**src/rtl/sw_ctrl_pkg.sv**
```systemverilog
// Shared constants and types for the switch-bank conditioning front end.
// Switch roles, debounce depth and the debounce history type live here, with
// a helper that builds the divider compare mask for a given divide exponent.
package sw_ctrl_pkg;

   localparam int SW_STEP_IDX  = 1;    // PC-advance request switch
   localparam int SW_WB_IDX    = 2;    // register-file write switch
   localparam int SW_SPEED_IDX = 15;   // CPU tick rate select switch
   localparam int DB_DEPTH     = 3;    // consecutive agreeing samples to change level

   typedef logic [DB_DEPTH-1:0] db_hist_t;

   localparam db_hist_t DB_ALL_ONES  = '1;
   localparam db_hist_t DB_ALL_ZEROS = '0;

   // Mask covering cnt[div:0]; a tick fires when those bits are all ones.
   function automatic logic [31:0] div_mask(input int div);
      return 32'((64'd1 << (div + 1)) - 64'd1);
   endfunction

endpackage

```
**src/rtl/sw_db_cell.sv**
```systemverilog
// One conditioned switch: two-flop synchroniser, sample history and the
// debounced level. The level only moves once DB_DEPTH consecutive samples
// agree, so any disturbance shorter than that never reaches the output.
module sw_db_cell
   import sw_ctrl_pkg::*;
(
   input  logic clk,
   input  logic rstn,
   input  logic i_strobe,   // shared sample strobe from the top
   input  logic i_sw,       // raw switch level, asynchronous to clk
   output logic o_db        // debounced level
);

   logic     r_sync0;
   logic     r_sync1;
   db_hist_t r_hist;
   logic     r_db;
   db_hist_t w_hist_next;

   assign w_hist_next = {r_hist[DB_DEPTH-2:0], r_sync1};

   // Bring the raw level into the clk domain through two flops.
   always_ff @(posedge clk or negedge rstn) begin
      if (!rstn) begin
         r_sync0 <= 1'b0;
         r_sync1 <= 1'b0;
      end else begin
         r_sync0 <= i_sw;
         r_sync1 <= r_sync0;
      end
   end

   // On each strobe shift in a sample; change level only on a unanimous history.
   always_ff @(posedge clk or negedge rstn) begin
      if (!rstn) begin
         r_hist <= DB_ALL_ZEROS;
         r_db   <= 1'b0;
      end else if (i_strobe) begin
         r_hist <= w_hist_next;
         if (w_hist_next == DB_ALL_ONES) begin
            r_db <= 1'b1;
         end else if (w_hist_next == DB_ALL_ZEROS) begin
            r_db <= 1'b0;
         end
      end
   end

   assign o_db = r_db;

endmodule

```
**src/rtl/sw_step_ctrl.sv**
```systemverilog
// Switch-bank front end for the single-cycle CPU top.
// Debounces all switches with a shared sample strobe, turns the step and
// register-write switches into single-clk pulses, and produces a free-running
// CPU tick enable whose rate is picked by the speed switch. No derived clocks.
// Optional build macro: STEP_AUTOREPEAT_EN -- while the step switch is held,
// step_pulse_o also fires on every tick after the initial edge pulse.
// N_SW must be large enough to cover SW_SPEED_IDX.
module sw_step_ctrl
   import sw_ctrl_pkg::*;
#(
   parameter int N_SW      = 16,
   parameter int DB_CYCLES = 1000000,
   parameter int FAST_DIV  = 25,
   parameter int SLOW_DIV  = 27
) (
   input  logic            clk,
   input  logic            rstn,
   input  logic [N_SW-1:0] sw_i,
   output logic [N_SW-1:0] sw_db_o,
   output logic            step_pulse_o,
   output logic            wb_pulse_o,
   output logic            tick_o
);

   localparam int               SMP_W     = (DB_CYCLES > 1) ? $clog2(DB_CYCLES) : 1;
   localparam logic [SMP_W-1:0] SMP_LAST  = SMP_W'(DB_CYCLES - 1);
   localparam logic [31:0]      FAST_MASK = div_mask(FAST_DIV);
   localparam logic [31:0]      SLOW_MASK = div_mask(SLOW_DIV);

   logic [SMP_W-1:0] r_smp_cnt;
   logic             w_strobe;
   logic [N_SW-1:0]  w_sw_db;

   logic             r_step_dly;
   logic             r_wb_dly;
   logic             r_step;
   logic             r_wb;
   logic             w_step_rise;
   logic             w_wb_rise;
   logic             w_step_fire;

   logic [31:0]      r_div_cnt;
   logic [31:0]      w_div_mask;
   logic             w_tick_hit;
   logic             r_tick;

   // Sample counter: one strobe every DB_CYCLES clocks, shared by all cells.
   always_ff @(posedge clk or negedge rstn) begin
      if (!rstn) begin
         r_smp_cnt <= '0;
      end else if (r_smp_cnt == SMP_LAST) begin
         r_smp_cnt <= '0;
      end else begin
         r_smp_cnt <= r_smp_cnt + 1'b1;
      end
   end

   assign w_strobe = (r_smp_cnt == SMP_LAST);

   genvar gi;
   generate
      for (gi = 0; gi < N_SW; gi++) begin : g_cell
         sw_db_cell u_cell (
            .clk      (clk),
            .rstn     (rstn),
            .i_strobe (w_strobe),
            .i_sw     (sw_i[gi]),
            .o_db     (w_sw_db[gi])
         );
      end
   endgenerate

   assign sw_db_o = w_sw_db;

   // Divider: free-running 32-bit count; the speed switch picks how many low bits must be ones.
   always_ff @(posedge clk or negedge rstn) begin
      if (!rstn) begin
         r_div_cnt <= '0;
      end else begin
         r_div_cnt <= r_div_cnt + 32'd1;
      end
   end

   // Low bit of the count toggles every clk, so the hit can never last two cycles,
   // and a rate change simply waits for the new field to fill with ones.
   assign w_div_mask = w_sw_db[SW_SPEED_IDX] ? SLOW_MASK : FAST_MASK;
   assign w_tick_hit = ((r_div_cnt & w_div_mask) == w_div_mask);

   assign w_step_rise = w_sw_db[SW_STEP_IDX] & ~r_step_dly;
   assign w_wb_rise   = w_sw_db[SW_WB_IDX]   & ~r_wb_dly;

`ifdef STEP_AUTOREPEAT_EN
   // Held step switch repeats at the tick rate; edge and tick together give one pulse.
   assign w_step_fire = w_step_rise | (w_sw_db[SW_STEP_IDX] & w_tick_hit);
`else
   assign w_step_fire = w_step_rise;
`endif

   // Edge detectors and registered output pulses.
   always_ff @(posedge clk or negedge rstn) begin
      if (!rstn) begin
         r_step_dly <= 1'b0;
         r_wb_dly   <= 1'b0;
         r_step     <= 1'b0;
         r_wb       <= 1'b0;
         r_tick     <= 1'b0;
      end else begin
         r_step_dly <= w_sw_db[SW_STEP_IDX];
         r_wb_dly   <= w_sw_db[SW_WB_IDX];
         r_step     <= w_step_fire;
         r_wb       <= w_wb_rise;
         r_tick     <= w_tick_hit;
      end
   end

   assign step_pulse_o = r_step;
   assign wb_pulse_o   = r_wb;
   assign tick_o       = r_tick;

endmodule

```
**config.mk**
```make
export PLATFORM = ihp-sg13g2
export DESIGN_NAME = sw_step_ctrl
export DESIGN_NICKNAME = d
export VERILOG_FILES = /design/src/rtl/sw_ctrl_pkg.sv /design/src/rtl/sw_db_cell.sv /design/src/rtl/sw_step_ctrl.sv
export SDC_FILE = /design/constraint.sdc
export NUM_CORES = 1
export LEC_CHECK = 0
export BUFFER_PORTS_ARGS = -buffer_cell sg13g2_buf_2
export CORE_MARGIN = 25
export CORE_UTILIZATION = 45
export CTS_CLUSTER_DIAMETER = 150
export DETAILED_ROUTE_END_ITERATION = 8
export PLACE_DENSITY = 0.66
export RECOVER_POWER = 100
export SKIP_LAST_GASP = 1
export SYNTH_ARGS = -nofsm -noshare
export SYNTH_HDL_FRONTEND = slang
export SYNTH_SLANG_ARGS = --single-unit
```
**constraint.sdc**
```tcl
create_clock -name clk -period 3.67 [get_ports clk]
set_input_delay 0.9175 -clock clk [delete_from_list [all_inputs] [get_ports clk]]
set_output_delay 0.9175 -clock clk [all_outputs]
set_load 0.005 [all_outputs]
```
# --- After elaboration in Yosys (flattened, before gate mapping) ---
# Cells that the tools add are included.
totals:
  register_bits: 137
  inputBits: 18
  out_inout_bits: 19
  elab_cells: 178
classes:
  n_addsub: 2
  eq_ne: 18
  muxes: 34
  n_bitwise: 5
  reduce_logical: 48
ops:
  columns: ["op", "count"]
  rows:
  - ["$eq A3 B3 Y1 const B", 16]
  - ["$logic_not A3 Y1", 16]
  - ["$add A32 B1 Y32 const B", 1]
  - ["$and A32 B28 Y32", 1]
  - ["$eq A32 B28 Y1", 1]
  - ["$mux W1", 32]
  - ["$reduce_and A2 Y1", 16]
  - ["$reduce_bool A2 Y1", 16]
  - ["$mux W28", 1]
  - ["$add A20 B1 Y20 const B", 1]
  - ["$eq A20 B20 Y1 const B", 1]
  - ["$mux W20", 1]
  - ["$and A1 B1 Y1", 2]
  - ["$not A1 Y1", 2]

# --- Longest topological paths before layout ---
# Gate-level depths: netlist of the first run.
depth:
  ltp_word: 3
  mapped_depth: 8
  mapped_depth_nobuf: 5

# --- Hierarchy ---
# Synthesis of the first run repeated with hierarchy kept, for this count alone.
hier_totals:
  hier_cells: 392
  hier_area_um2: 9456.7
modules_own_cells:
  columns: ["mod", "n_inst", "cells_per_inst", "area_each_um2", "seq_area_each_um2"]
  rows:
  - ["sw_db_cell", 16, 12, 330.2, 244.9]
  - ["sw_step_ctrl", 1, 200, 4173.1, 2596.4]

# --- Least setup slack after synthesis of the first run ---
# No wires, ideal clock.
synth_timing:
  kind: "register -> register"
  startpoint: "register r_div_cnt[0]"
  endpoint: "register r_div_cnt[27]"
  setup_time_ns: 0.122
  arrival_time_ns: 1.149
  t_required_ns: 3.548
  setup_slack_ns: 2.399
  stages_incl_launch_ff: 6
  n_path_buf: 0
  synth_period_minus_slack_ns: 1.271
  cell_sequence: "dfrbpq_1 -> nand4_1 -> or3_2 -> nor4_2 -> nand4_1 -> xnor2_1"
synth_between:
  elab_chain_len: 1
synth_rtl:
  columns: ["element", "line_no", "rtl"]
  rows:
  - ["from (decl)", "sw_step_ctrl.sv:42", "logic [31:0] r_div_cnt;"]
  - ["from (signal assigned)", "sw_step_ctrl.sv:80", "r_div_cnt <= r_div_cnt + 32'd1;"]
  - ["$add A32 B1 Y32", "sw_step_ctrl.sv:80", null]
# No other way between the ends.
# A chain may end at the register's enable or synchronous reset.

# --- Final worst setup path of the first run ---
layout_timing:
  startpoint: "register r_smp_cnt[1]"
  endpoint: "register g_cell[4].u_cell.r_db"
layout_between:
  elab_chain_len: 2
layout_rtl:
  columns: ["element", "line_no", "rtl"]
  rows:
  - ["from (decl)", "sw_step_ctrl.sv:30", "logic [SMP_W-1:0] r_smp_cnt;"]
  - ["from (signal assigned)", "sw_step_ctrl.sv:54", "r_smp_cnt <= r_smp_cnt + 1'b1;"]
  - ["$eq A20 B20 Y1", "sw_step_ctrl.sv:58", "assign w_strobe = (r_smp_cnt == SMP_LAST);"]
  - ["$reduce_and A2 Y1 (no source line)", null, null]
  - ["to (signal assigned)", "sw_db_cell.sv:37", "r_db <= 1'b0;"]
  - ["to (signal assigned)", "sw_db_cell.sv:41", "r_db <= 1'b1;"]
  - ["to (signal assigned)", "sw_db_cell.sv:43", "r_db <= 1'b0;"]
  - ["to (decl)", "sw_db_cell.sv:17", "logic r_db;"]
# No other way between the ends.

==> results of run 1 <==
-- cells by family after synthesis --
| logic type | share of synthesized area (%) |
|---|---|
| flops | 67.7 |
| simple gates | 15.1 |
| buf+inv | 2.77 |
| compound gates | 2.30 |
| xor+xnor | 6.04 |
| mux | 6.04 |
-- worst paths after layout --
kind	endpoint	slack [ns]	depth (start not counted)
max in group asynchronous	r_smp_cnt[19]$_DFF_PN0_	2.02	4
hold reg to reg	g_cell[13].u_cell.r_sync1$_DFF_PN0_	0.19	0
hold / removal	g_cell[13].u_cell.r_sync1$_DFF_PN0_	0.19	0
setup reg to reg	g_cell[4].u_cell.o_db$_DFFE_PN0P_	1.68	9
setup / recovery	g_cell[4].u_cell.o_db$_DFFE_PN0P_	1.68	9
min in group asynchronous	r_div_cnt[12]$_DFF_PN0_	1.07	2
-- cell type report --
type	instances	area (um^2)	share of cell area [%]
clock inverter	5	27.2	0.238
inverter	13	70.8	0.619
multi-input combinational	247	2810	24.6
sequential	133	6520	57.0
timing repair buffer	67	506	4.43
clock buffer	49	1500	13.2
-- layer usage --
metal | global-route usage (%) | part of all wire [%]
Metal2 | 12.4 | 56
Metal3 | 7.74 | 43
Metal4 | 0 | 0.77
Metal5 | 0 | 0
-- synthesized netlist by cell type --
| library cell | instances |
|---|---|
| or4_1 | 1 |
| a21oi_1 | 2 |
| or2_1 | 16 |
| buf_2 | 8 |
| nand2_1 | 32 |
| nor2b_1 | 2 |
| xnor2_1 | 30 |
| and3_1 | 2 |
| xor2_1 | 10 |
| buf_1 | 17 |
| nor4_2 | 3 |
| nand2b_2 | 1 |
| or3_2 | 1 |
| nand3_1 | 34 |
| inv_1 | 13 |
| nand2b_1 | 1 |
| mux2_1 | 32 |
| and2_1 | 1 |
| nor3_1 | 7 |
| nor2_1 | 8 |
| and4_1 | 3 |
| o21ai_1 | 21 |
| nand3b_1 | 3 |
| a21o_1 | 1 |
| dfrbpq_1 | 133 |
| nor4_1 | 5 |
| or3_1 | 1 |
| nand4_1 | 30 |
-- state kept, by name, summed over array words and instances (netlist names), 16 cells and up --
signal,cells
r_smp_cnt,20
g_cell.u_cell.r_sync0,16
g_cell.u_cell.r_hist,32
g_cell.u_cell.o_db,16
g_cell.u_cell.r_sync1,16
r_div_cnt,28
-- placed cells by master (no fill, tap or decap), types with 10 or more instances in the layout --
| cell | netlist | layout |
|---|---|---|
| buf_1 | 17 | 56 |
| buf_16 | 0 | 16 |
| buf_2 | 8 | 11 |
| buf_8 | 0 | 33 |
| dfrbpq_1 | 133 | 133 |
| inv_1 | 13 | 18 |
| mux2_1 | 32 | 32 |
| nand2_1 | 32 | 32 |
| nand3_1 | 34 | 34 |
| nand4_1 | 30 | 30 |
| o21ai_1 | 21 | 21 |
| or2_1 | 16 | 16 |
| xnor2_1 | 30 | 30 |
| xor2_1 | 10 | 10 |
-- critical path: cells and delay by family, from the launching register on --
kind | cells | cell delay, ns
buffers and inverters | 4 | 0.80
DFF | 1 | 0.22
and+or+nand+nor | 5 | 0.85
-- report_power, final --
group	total (mW)	switching [mW]	internal, mW
registers	1.97	0.00471	1.96
clock network	1.80	0.510	1.29
logic	0.0317	0.0216	0.00998
-- per-stage QoR --
| step | setup slack (ns) | total power, mW |
|---|---|---|
| 6_report | 1.68 | 3.80 |
| 5_1_grt | 1.54 | 3.90 |
| 4_1_cts | 1.69 | 3.82 |
| 3_5_place_dp | 1.67 | 2.01 |
| 3_3_place_gp | 1.74 | 2.01 |
| 2_1_floorplan | 2.40 | 1.98 |
==> run_results.csv, run 1 <==
group,metric,value,unit
run_status,status,"finished with violations",
run_status,failed_checks,"max-fanout violations",
global_route,grt_pass1_wl,22000,um
global_route,grt_pass1_vias,3539,
cells_and_area,drive_gt1_share,12.1,%
timing,drv_fanout,1,
global_route,grt_usage,4.91,%
route,drt_iter0_markers,129,
die,core_area,20900,um^2
route,vias,3221,
flow_run,maxCapViolCount,0,
cts,root_buffer,"buf_8",
timing,rsz0062_at_grt,"no",
setup_path,crit_start,"r_smp_cnt[1]$_DFF_PN0_",
logic_synthesis,yosysSeqAreaShare,67.7,%
route,dr.pass1.iters,4,
setup_path,path_max_fanout,8,
global_route,grt_max_degree,17,
cts,cts_setup_buffers,0,
logic_synthesis,synth_top_area_share,67.7,%
timing,max_slew_margin,76.8,%
logic_synthesis,ys_warn_count,1,
place,placed_area,9970,um^2
logic_synthesis,syn_area,9620,um^2
place,place.gp.congestion,0.476,
logic_synthesis,synthTopCellsByArea,"dfrbpq_1 68%, mux2_1 6.0%, xnor2_1 4.5%, nand4_1 3.4%, nand3_1 3.2%",
setup_path,slowest_delay,0.22,ns
setup_path,start_kind,"flop",
place,portBuffers,36,
setup_path,required,3.91,ns
cts,htreeDepth,5,
place,dp_hpwl,9340,um
timing,setup_viol,0,
logic_synthesis,syn_inst,418,
cells_and_area,syn_to_final_growth,18.9,%
cells_and_area,final_cells,514,
cts,cts_tree,"done",
logic_synthesis,syn_avg_cell_area,23.0,um^2
route,routed-wl-metal4,103,um
logic_synthesis,syn-num-nets,436,
hold_path,hold_start,"g_cell[13].u_cell.r_sync0$_DFF_PN0_",
route,routedWlPerCell,26.1,um
setup_path,crit_chain,"and4_1 > and3_1 > and4_1 > buf_1 > buf_1 > buf_1 > buf_1 > nand4_1 > nand3_1",
route,drtAntennaViolNets,0,
setup_path,end_kind,"flop",
route,wl_metal3,5750,um
die,fp.dieH,196,um
timing,clock_skew,0.0141,ns
route,drc,0,
hold_path,hold_path.class,"flop to flop",
timing,hold_viol,0,
cells_and_area,antennaDiodeCount,0,
cells_and_area,nets,529,
route,vias_per_cell,6.27,
logic_synthesis,synth_top_cell_by_area,"dfrbpq_1",
die,start_util,46.0,%
die,io_pins,37,
timing,fmax,0.503,GHz
cells_and_area,fill_cells,1053,
cts,cts_resized,0,
setup_path,worstPathArrival,2.22,ns
die,die_w,196,um
die,nWellTaps,0,
cts,path_clk_slew,0.02,ns
die,core.rowCount,38,
setup_path,cpMostUsedCell,"buf_1",
cts,clock_latency,0.37,ns
timing,drv_slew,0,
pwr,p_leak,679,nW
global_route,overflow,0,
cells_and_area,fin_area,11400,um^2
logic_synthesis,netlist-cell-type-count,28,
global_route,antenna_found_initial,0,
timing,worst_pin_slew,0.582,ns
timing,finalCriticalPeriod,1.99,ns
route,wl,13400,um
cts,clockBufferDepth,3,
cts,hold_buffers,0,
die,die-area,38500,um^2
cells_and_area,final_util,54.7,%
setup_path,path_class,"flop to flop",
route,metal2_length,7550,um
cts,cts.sinks,133,
pwr,vdd.ir_drop.worst,2.26,mV
timing,holdWs,0.186,ns
cts,cts_buffers,49,
setup_path,crit_path_top_delay_cell,"dfrbpq_1",
setup_path,reg2reg_from,"r_smp_cnt[1]$_DFF_PN0_",
timing,period_share,54.2,%
pwr,powerDensity,332,nW/um^2
logic_synthesis,synth-seq-cells,133,
place,post-place-cells,460,
timing,finalSetupTns,0,ns
Note: power is estimated with default switching activity, not from simulation.
==> run 2: changes to the inputs <==
clock period = 2 ns   (was 3.67 ns; I/O delays follow)
==> run_results.csv, run 2 (synthesized netlist as in run 1, its figures left out) <==
group,metric,value,unit
cts,clockBufferDepth,3,
pwr,fin_total_pwr,6.99,mW
global_route,grt_pass1_wl,22300,um
route,vias,3248,
flow_run,maxCapViolCount,0,
cells_and_area,nets,536,
cts,cts_resized,0,
timing,drv_slew,0,
setup_path,crit_chain,"and4_1 > and3_1 > and4_1 > buf_1 > buf_2 > nand4_1 > nand3_1",
die,die_w,196,um
cts,root_buffer,"buf_8",
setup_path,critPathBufInv,2,
timing,rsz0062_at_grt,"no",
cts,cts_setup_buffers,0,
timing,period_share,85.7,%
setup_path,start_kind,"flop",
setup_path,end_kind,"flop",
cts,cts_tree,"done",
die,fp.dieH,196,um
timing,max_slew_margin,75.2,%
cts,cts_buffers,49,
cts,htreeDepth,5,
place,portBuffers,36,
global_route,overflow,0,
run_status,failed_checks,"max-fanout violations",
route,vias_per_cell,6.23,
cts,clock_latency,0.36,ns
setup_path,worstPathArrival,1.95,ns
place,post-place-cells,467,
route,drt_iter0_markers,138,
timing,hold_viol,0,
cells_and_area,syn_to_final_growth,19.5,%
die,die-area,38500,um^2
cells_and_area,final_common_cell,"dfrbpq_1",
die,core_area,20900,um^2
pwr,p_leak,672,nW
route,routedWlPerCell,25.7,um
place,post-place-ws,0.382,ns
die,io_pins,37,
route,wl,13400,um
die,core.rowCount,38,
place,dp_hpwl,9210,um
setup_path,path_max_fanout,8,
setup_path,cpMostUsedCell,"and4_1",
place,place.gp.congestion,0.477,
die,start_util,46.0,%
timing,finalCriticalPeriod,1.71,ns
pwr,powerDensity,608,nW/um^2
pwr,vdd.ir_drop.worst,7.82,mV
cells_and_area,layout_common_cells,"133 x dfrbpq_1, 59 x buf_1, 34 x nand3_1, 33 x buf_8",
setup_path,required,2.24,ns
cells_and_area,top_regs,"g_cell.u_cell.r_hist: 32 flops, r_div_cnt: 28 flops, r_smp_cnt: 20 flops",
run_status,status,"finished with violations",
cells_and_area,multi_input_area,2810,um^2
route,drc,0,
setup_path,rrSetupSlack,0.29,ns
cells_and_area,top_register,"g_cell.u_cell.r_hist",
cts,hold_buffers,0,
timing,holdWs,0.190,ns
global_route,grt_max_degree,17,
timing,layout_setup_ws,0.286,ns
global_route,grt_pass1_vias,3537,
setup_path,cpLargestDelayFamily,"simple AND/OR/NAND/NOR gates",
global_route,antenna_found_initial,0,
timing,clock_skew,0.0110,ns
cts,cts.sinks,133,
route,drtAntennaViolNets,0,
global_route,grt_usage,4.93,%
setup_path,path_class,"flop to flop",
setup_path,crit_path_top_delay_cell,"and4_1",
cells_and_area,drive_gt1_share,12.9,%
cells_and_area,fill_cells,1064,
hold_path,hold_path.class,"flop to flop",
cells_and_area,antennaDiodeCount,0,
timing,fmax,0.583,GHz
timing,drv_fanout,1,
die,nWellTaps,0,
cells_and_area,final_cells,521,
setup_path,slowest_delay,0.28,ns
cells_and_area,largest_reg_flops,32,
timing,finalSetupTns,0,ns
cells_and_area,seq_area,6520,um^2
timing,setup_viol,0,
timing,worst_pin_slew,0.622,ns
cts,path_clk_slew,0.02,ns
route,dr.pass1.iters,4,
-- run 2: metal layers --
metal	vias to the layer above	track usage [%]	routed length, um
Metal5	-	0	0
Metal4	0	0	84
Metal3	22	7.71	5740
Metal1	1762	-	-
Metal2	1464	12.5	7550
-- run 2: power by group --
group	switching, mW	internal, mW	total (mW)
clock network	0.945	2.37	3.32
registers	0.00954	3.60	3.61
logic	0.0402	0.0203	0.0606
-- run 2: cell type report --
| cell class | instances | area share (%) |
|---|---|---|
| sequential | 133 | 56.7 |
| timing repair buffer | 74 | 4.91 |
| clock inverter | 5 | 0.237 |
| clock buffer | 49 | 13.1 |
| multi-input combinational | 247 | 24.5 |
| inverter | 13 | 0.616 |
-- run 2: through the flow --
stage	cell area (um^2)	utilization, %
after floorplan	9620	-
after global placement	10000	48.1
after detailed placement	10000	48.1
after CTS	11600	55.4
after global routing	11500	55.0
final	11500	55.0
-- run 2: path summary, 6_finish.rpt --
check,from,to,cells past startpoint
worst min-delay path,g_cell[13].u_cell.r_sync0$_DFF_PN0_,g_cell[13].u_cell.r_sync1$_DFF_PN0_,0
worst max-delay path,r_smp_cnt[0]$_DFF_PN0_,g_cell[15].u_cell.o_db$_DFFE_PN0P_,7
worst min register to register,g_cell[13].u_cell.r_sync0$_DFF_PN0_,g_cell[13].u_cell.r_sync1$_DFF_PN0_,0
worst max register to register,r_smp_cnt[0]$_DFF_PN0_,g_cell[15].u_cell.o_db$_DFFE_PN0P_,7
max in group asynchronous,rstn,g_cell[5].u_cell.r_sync1$_DFF_PN0_,3
min in group asynchronous,rstn,g_cell[15].u_cell.r_hist[1]$_DFFE_PN0P_,1
==> run 3: changes to the inputs <==
CORE_UTILIZATION = 58   (was 45)
CTS_CLUSTER_DIAMETER = 40   (was 150)
PLACE_DENSITY = 0.82   (was 0.66)
==> run_results.csv, run 3 (synthesized netlist as in run 1, its figures left out) <==
group,metric,value,unit
setup_path,critPathBufInv,1,
hold_path,hold_end,"g_cell[1].u_cell.r_sync0$_DFF_PN0_",
pwr,power_switching,0.764,mW
cts,cts.sinks,133,
pwr,clkPwrFrac,34.3,%
setup_path,reg2reg_depth,6,
flow_run,maxCapViolCount,0,
timing,drv_slew,0,
setup_path,path_class,"flop to flop",
route,vias_per_cell,6.31,
route,wl,13400,um
cts,cts_setup_buffers,0,
cells_and_area,drive_gt1_share,12.3,%
die,die_w,179,um
global_route,overflow,0,
route,drt_iter0_markers,175,
die,core.rowCount,33,
timing,max_slew_margin,77.5,%
pwr,powerDensity,514,nW/um^2
setup_path,rrSetupSlack,0.32,ns
place,dp_hpwl,9450,um
cts,path_clk_slew,0.04,ns
cts,root_buffer,"buf_4",
setup_path,start_kind,"flop",
cells_and_area,final_common_cell,"dfrbpq_1",
place,placed_area,10000,um^2
global_route,antenna_found_initial,0,
setup_path,end_kind,"flop",
timing,setup_viol,0,
cts,cts_tree,"done",
setup_path,required,2.30,ns
cells_and_area,top_regs,"g_cell.u_cell.r_hist: 32 flops, r_div_cnt: 28 flops, r_smp_cnt: 20 flops",
cts,cts_resized,0,
setup_path,worstReg2RegEnd,"g_cell[0].u_cell.o_db$_DFFE_PN0P_",
cells_and_area,syn_to_final_growth,12.5,%
run_status,failed_checks,"max-fanout violations",
setup_path,worstPathArrival,1.97,ns
timing,clock_skew,0.0110,ns
setup_path,crit_chain,"or4_1 > nor4_1 > nand3_1 > buf_2 > o21ai_1 > nand3_1",
die,core_area,16000,um^2
cts,hold_buffers,0,
cells_and_area,final_util,67.7,%
route,drtAntennaViolNets,0,
pwr,pwr-share-seq,64.6,%
pwr,vdd.ir_drop.worst,7.49,mV
die,io_pins,37,
setup_path,crit_path_top_delay_cell,"nand3_1",
route,routedWlPerCell,25.7,um
timing,period_share,83.8,%
timing,worst_pin_slew,0.564,ns
place,place.gp.congestion,0.509,
cells_and_area,layout_common_cells,"133 x dfrbpq_1, 58 x buf_1, 34 x nand3_1, 33 x buf_4",
die,nWellTaps,0,
timing,drv_fanout,1,
pwr,p_leak,395,nW
hold_path,hold_start,"sw_i[1]",
cells_and_area,top_register,"g_cell.u_cell.r_hist",
global_route,grt_usage,6.06,%
timing,hold_viol,0,
hold_path,hold_depth,1,
timing,fmax,0.597,GHz
timing,rsz0062_at_grt,"no",
place,portBuffers,36,
run_status,status,"finished with violations",
cts,cts_buffers,49,
route,vias,3277,
global_route,grt_pass1_wl,22000,um
global_route,grt_max_degree,17,
timing,finalCriticalPeriod,1.68,ns
die,start_util,60.2,%
timing,finalSetupTns,0,ns
setup_path,cpMostUsedCell,"nand3_1",
cells_and_area,nets,534,
cts,clock_latency,0.43,ns
route,drc,0,
route,dr.pass1.iters,4,
pwr,switching_share,13.7,%
global_route,grt_pass1_vias,3462,
pwr,combPwrFrac,1.1,%
die,fp.dieH,179,um
setup_path,path_max_fanout,8,
cells_and_area,antennaDiodeCount,0,
setup_path,cpLargestDelayFamily,"simple AND/OR/NAND/NOR gates",
hold_path,hold_path.class,"input pin to flop",
setup_path,slowest_delay,0.38,ns
cells_and_area,largest_reg_flops,32,
die,die-area,32000,um^2
cts,htreeDepth,5,
cts,clockBufferDepth,3,
cells_and_area,fin_area,10800,um^2
pwr,intPower,4.80,mW
setup_path,reg2reg_from,"r_smp_cnt[10]$_DFF_PN0_",
==> run 3: per-stage QoR <==
step           total power, mW  cells  hold WS, ns  worst slack, ns
6_report                  5.56    519        0.159            0.324
4_1_cts                   5.60    519        0.143            0.366
3_3_place_gp              3.69    465        0.184            0.435
5_1_grt                   5.73    519        0.116            0.146
3_5_place_dp              3.69    465        0.184            0.382
2_1_floorplan             3.64    418        0.184            0.729
==> run 3: cell type report <==
| cell class | count | area (um^2) |
|---|---|---|
| clock buffers | 49 | 856 |
| inverters | 13 | 70.8 |
| clock inverters | 5 | 27.2 |
| repair buffers | 72 | 548 |
| flip-flops and latches | 133 | 6520 |
| multi-input cells | 247 | 2800 |
| fillers | 696 | 5170 |
==> run 3: power by group through the flow <==
| stage | sequential [mW] | combinational (mW) | clock, mW |
|---|---|---|---|
| after detailed placement | 3.63 | 0.0620 | 0 |
| after CTS | 3.60 | 0.0624 | 1.94 |
| after global placement | 3.63 | 0.0590 | 0 |
| after floorplan | 3.63 | 0.00750 | 0 |
| after global routing | 3.59 | 0.0671 | 2.07 |
| final | 3.60 | 0.0595 | 1.91 |
==> run 3: how the worst max path moves through the flow <==
stage	from	end	slack, ns	cells after the start
after global routing	r_div_cnt[0]$_DFF_PN0_	r_div_cnt[22]$_DFF_PN0_	0.15	5
after global placement	r_smp_cnt[1]$_DFF_PN0_	g_cell[11].u_cell.o_db$_DFFE_PN0P_	0.44	7
after CTS	r_smp_cnt[0]$_DFF_PN0_	g_cell[1].u_cell.o_db$_DFFE_PN0P_	0.37	7
final	r_smp_cnt[10]$_DFF_PN0_	g_cell[0].u_cell.o_db$_DFFE_PN0P_	0.32	6
after floorplan	r_div_cnt[0]$_DFF_PN0_	r_div_cnt[27]$_DFF_PN0_	0.73	5
after detailed placement	r_smp_cnt[0]$_DFF_PN0_	g_cell[9].u_cell.o_db$_DFFE_PN0P_	0.38	7
==> run 3: layer usage <==
layer	wire length [um]	vias up	GRT usage, %	share of wire, %
Metal1	-	1752	-	-
Metal2	7560	1485	16.0	57
Metal3	5580	40	8.94	42
Metal4	217	0	0.129	1.6
Metal5	0	-	0	0
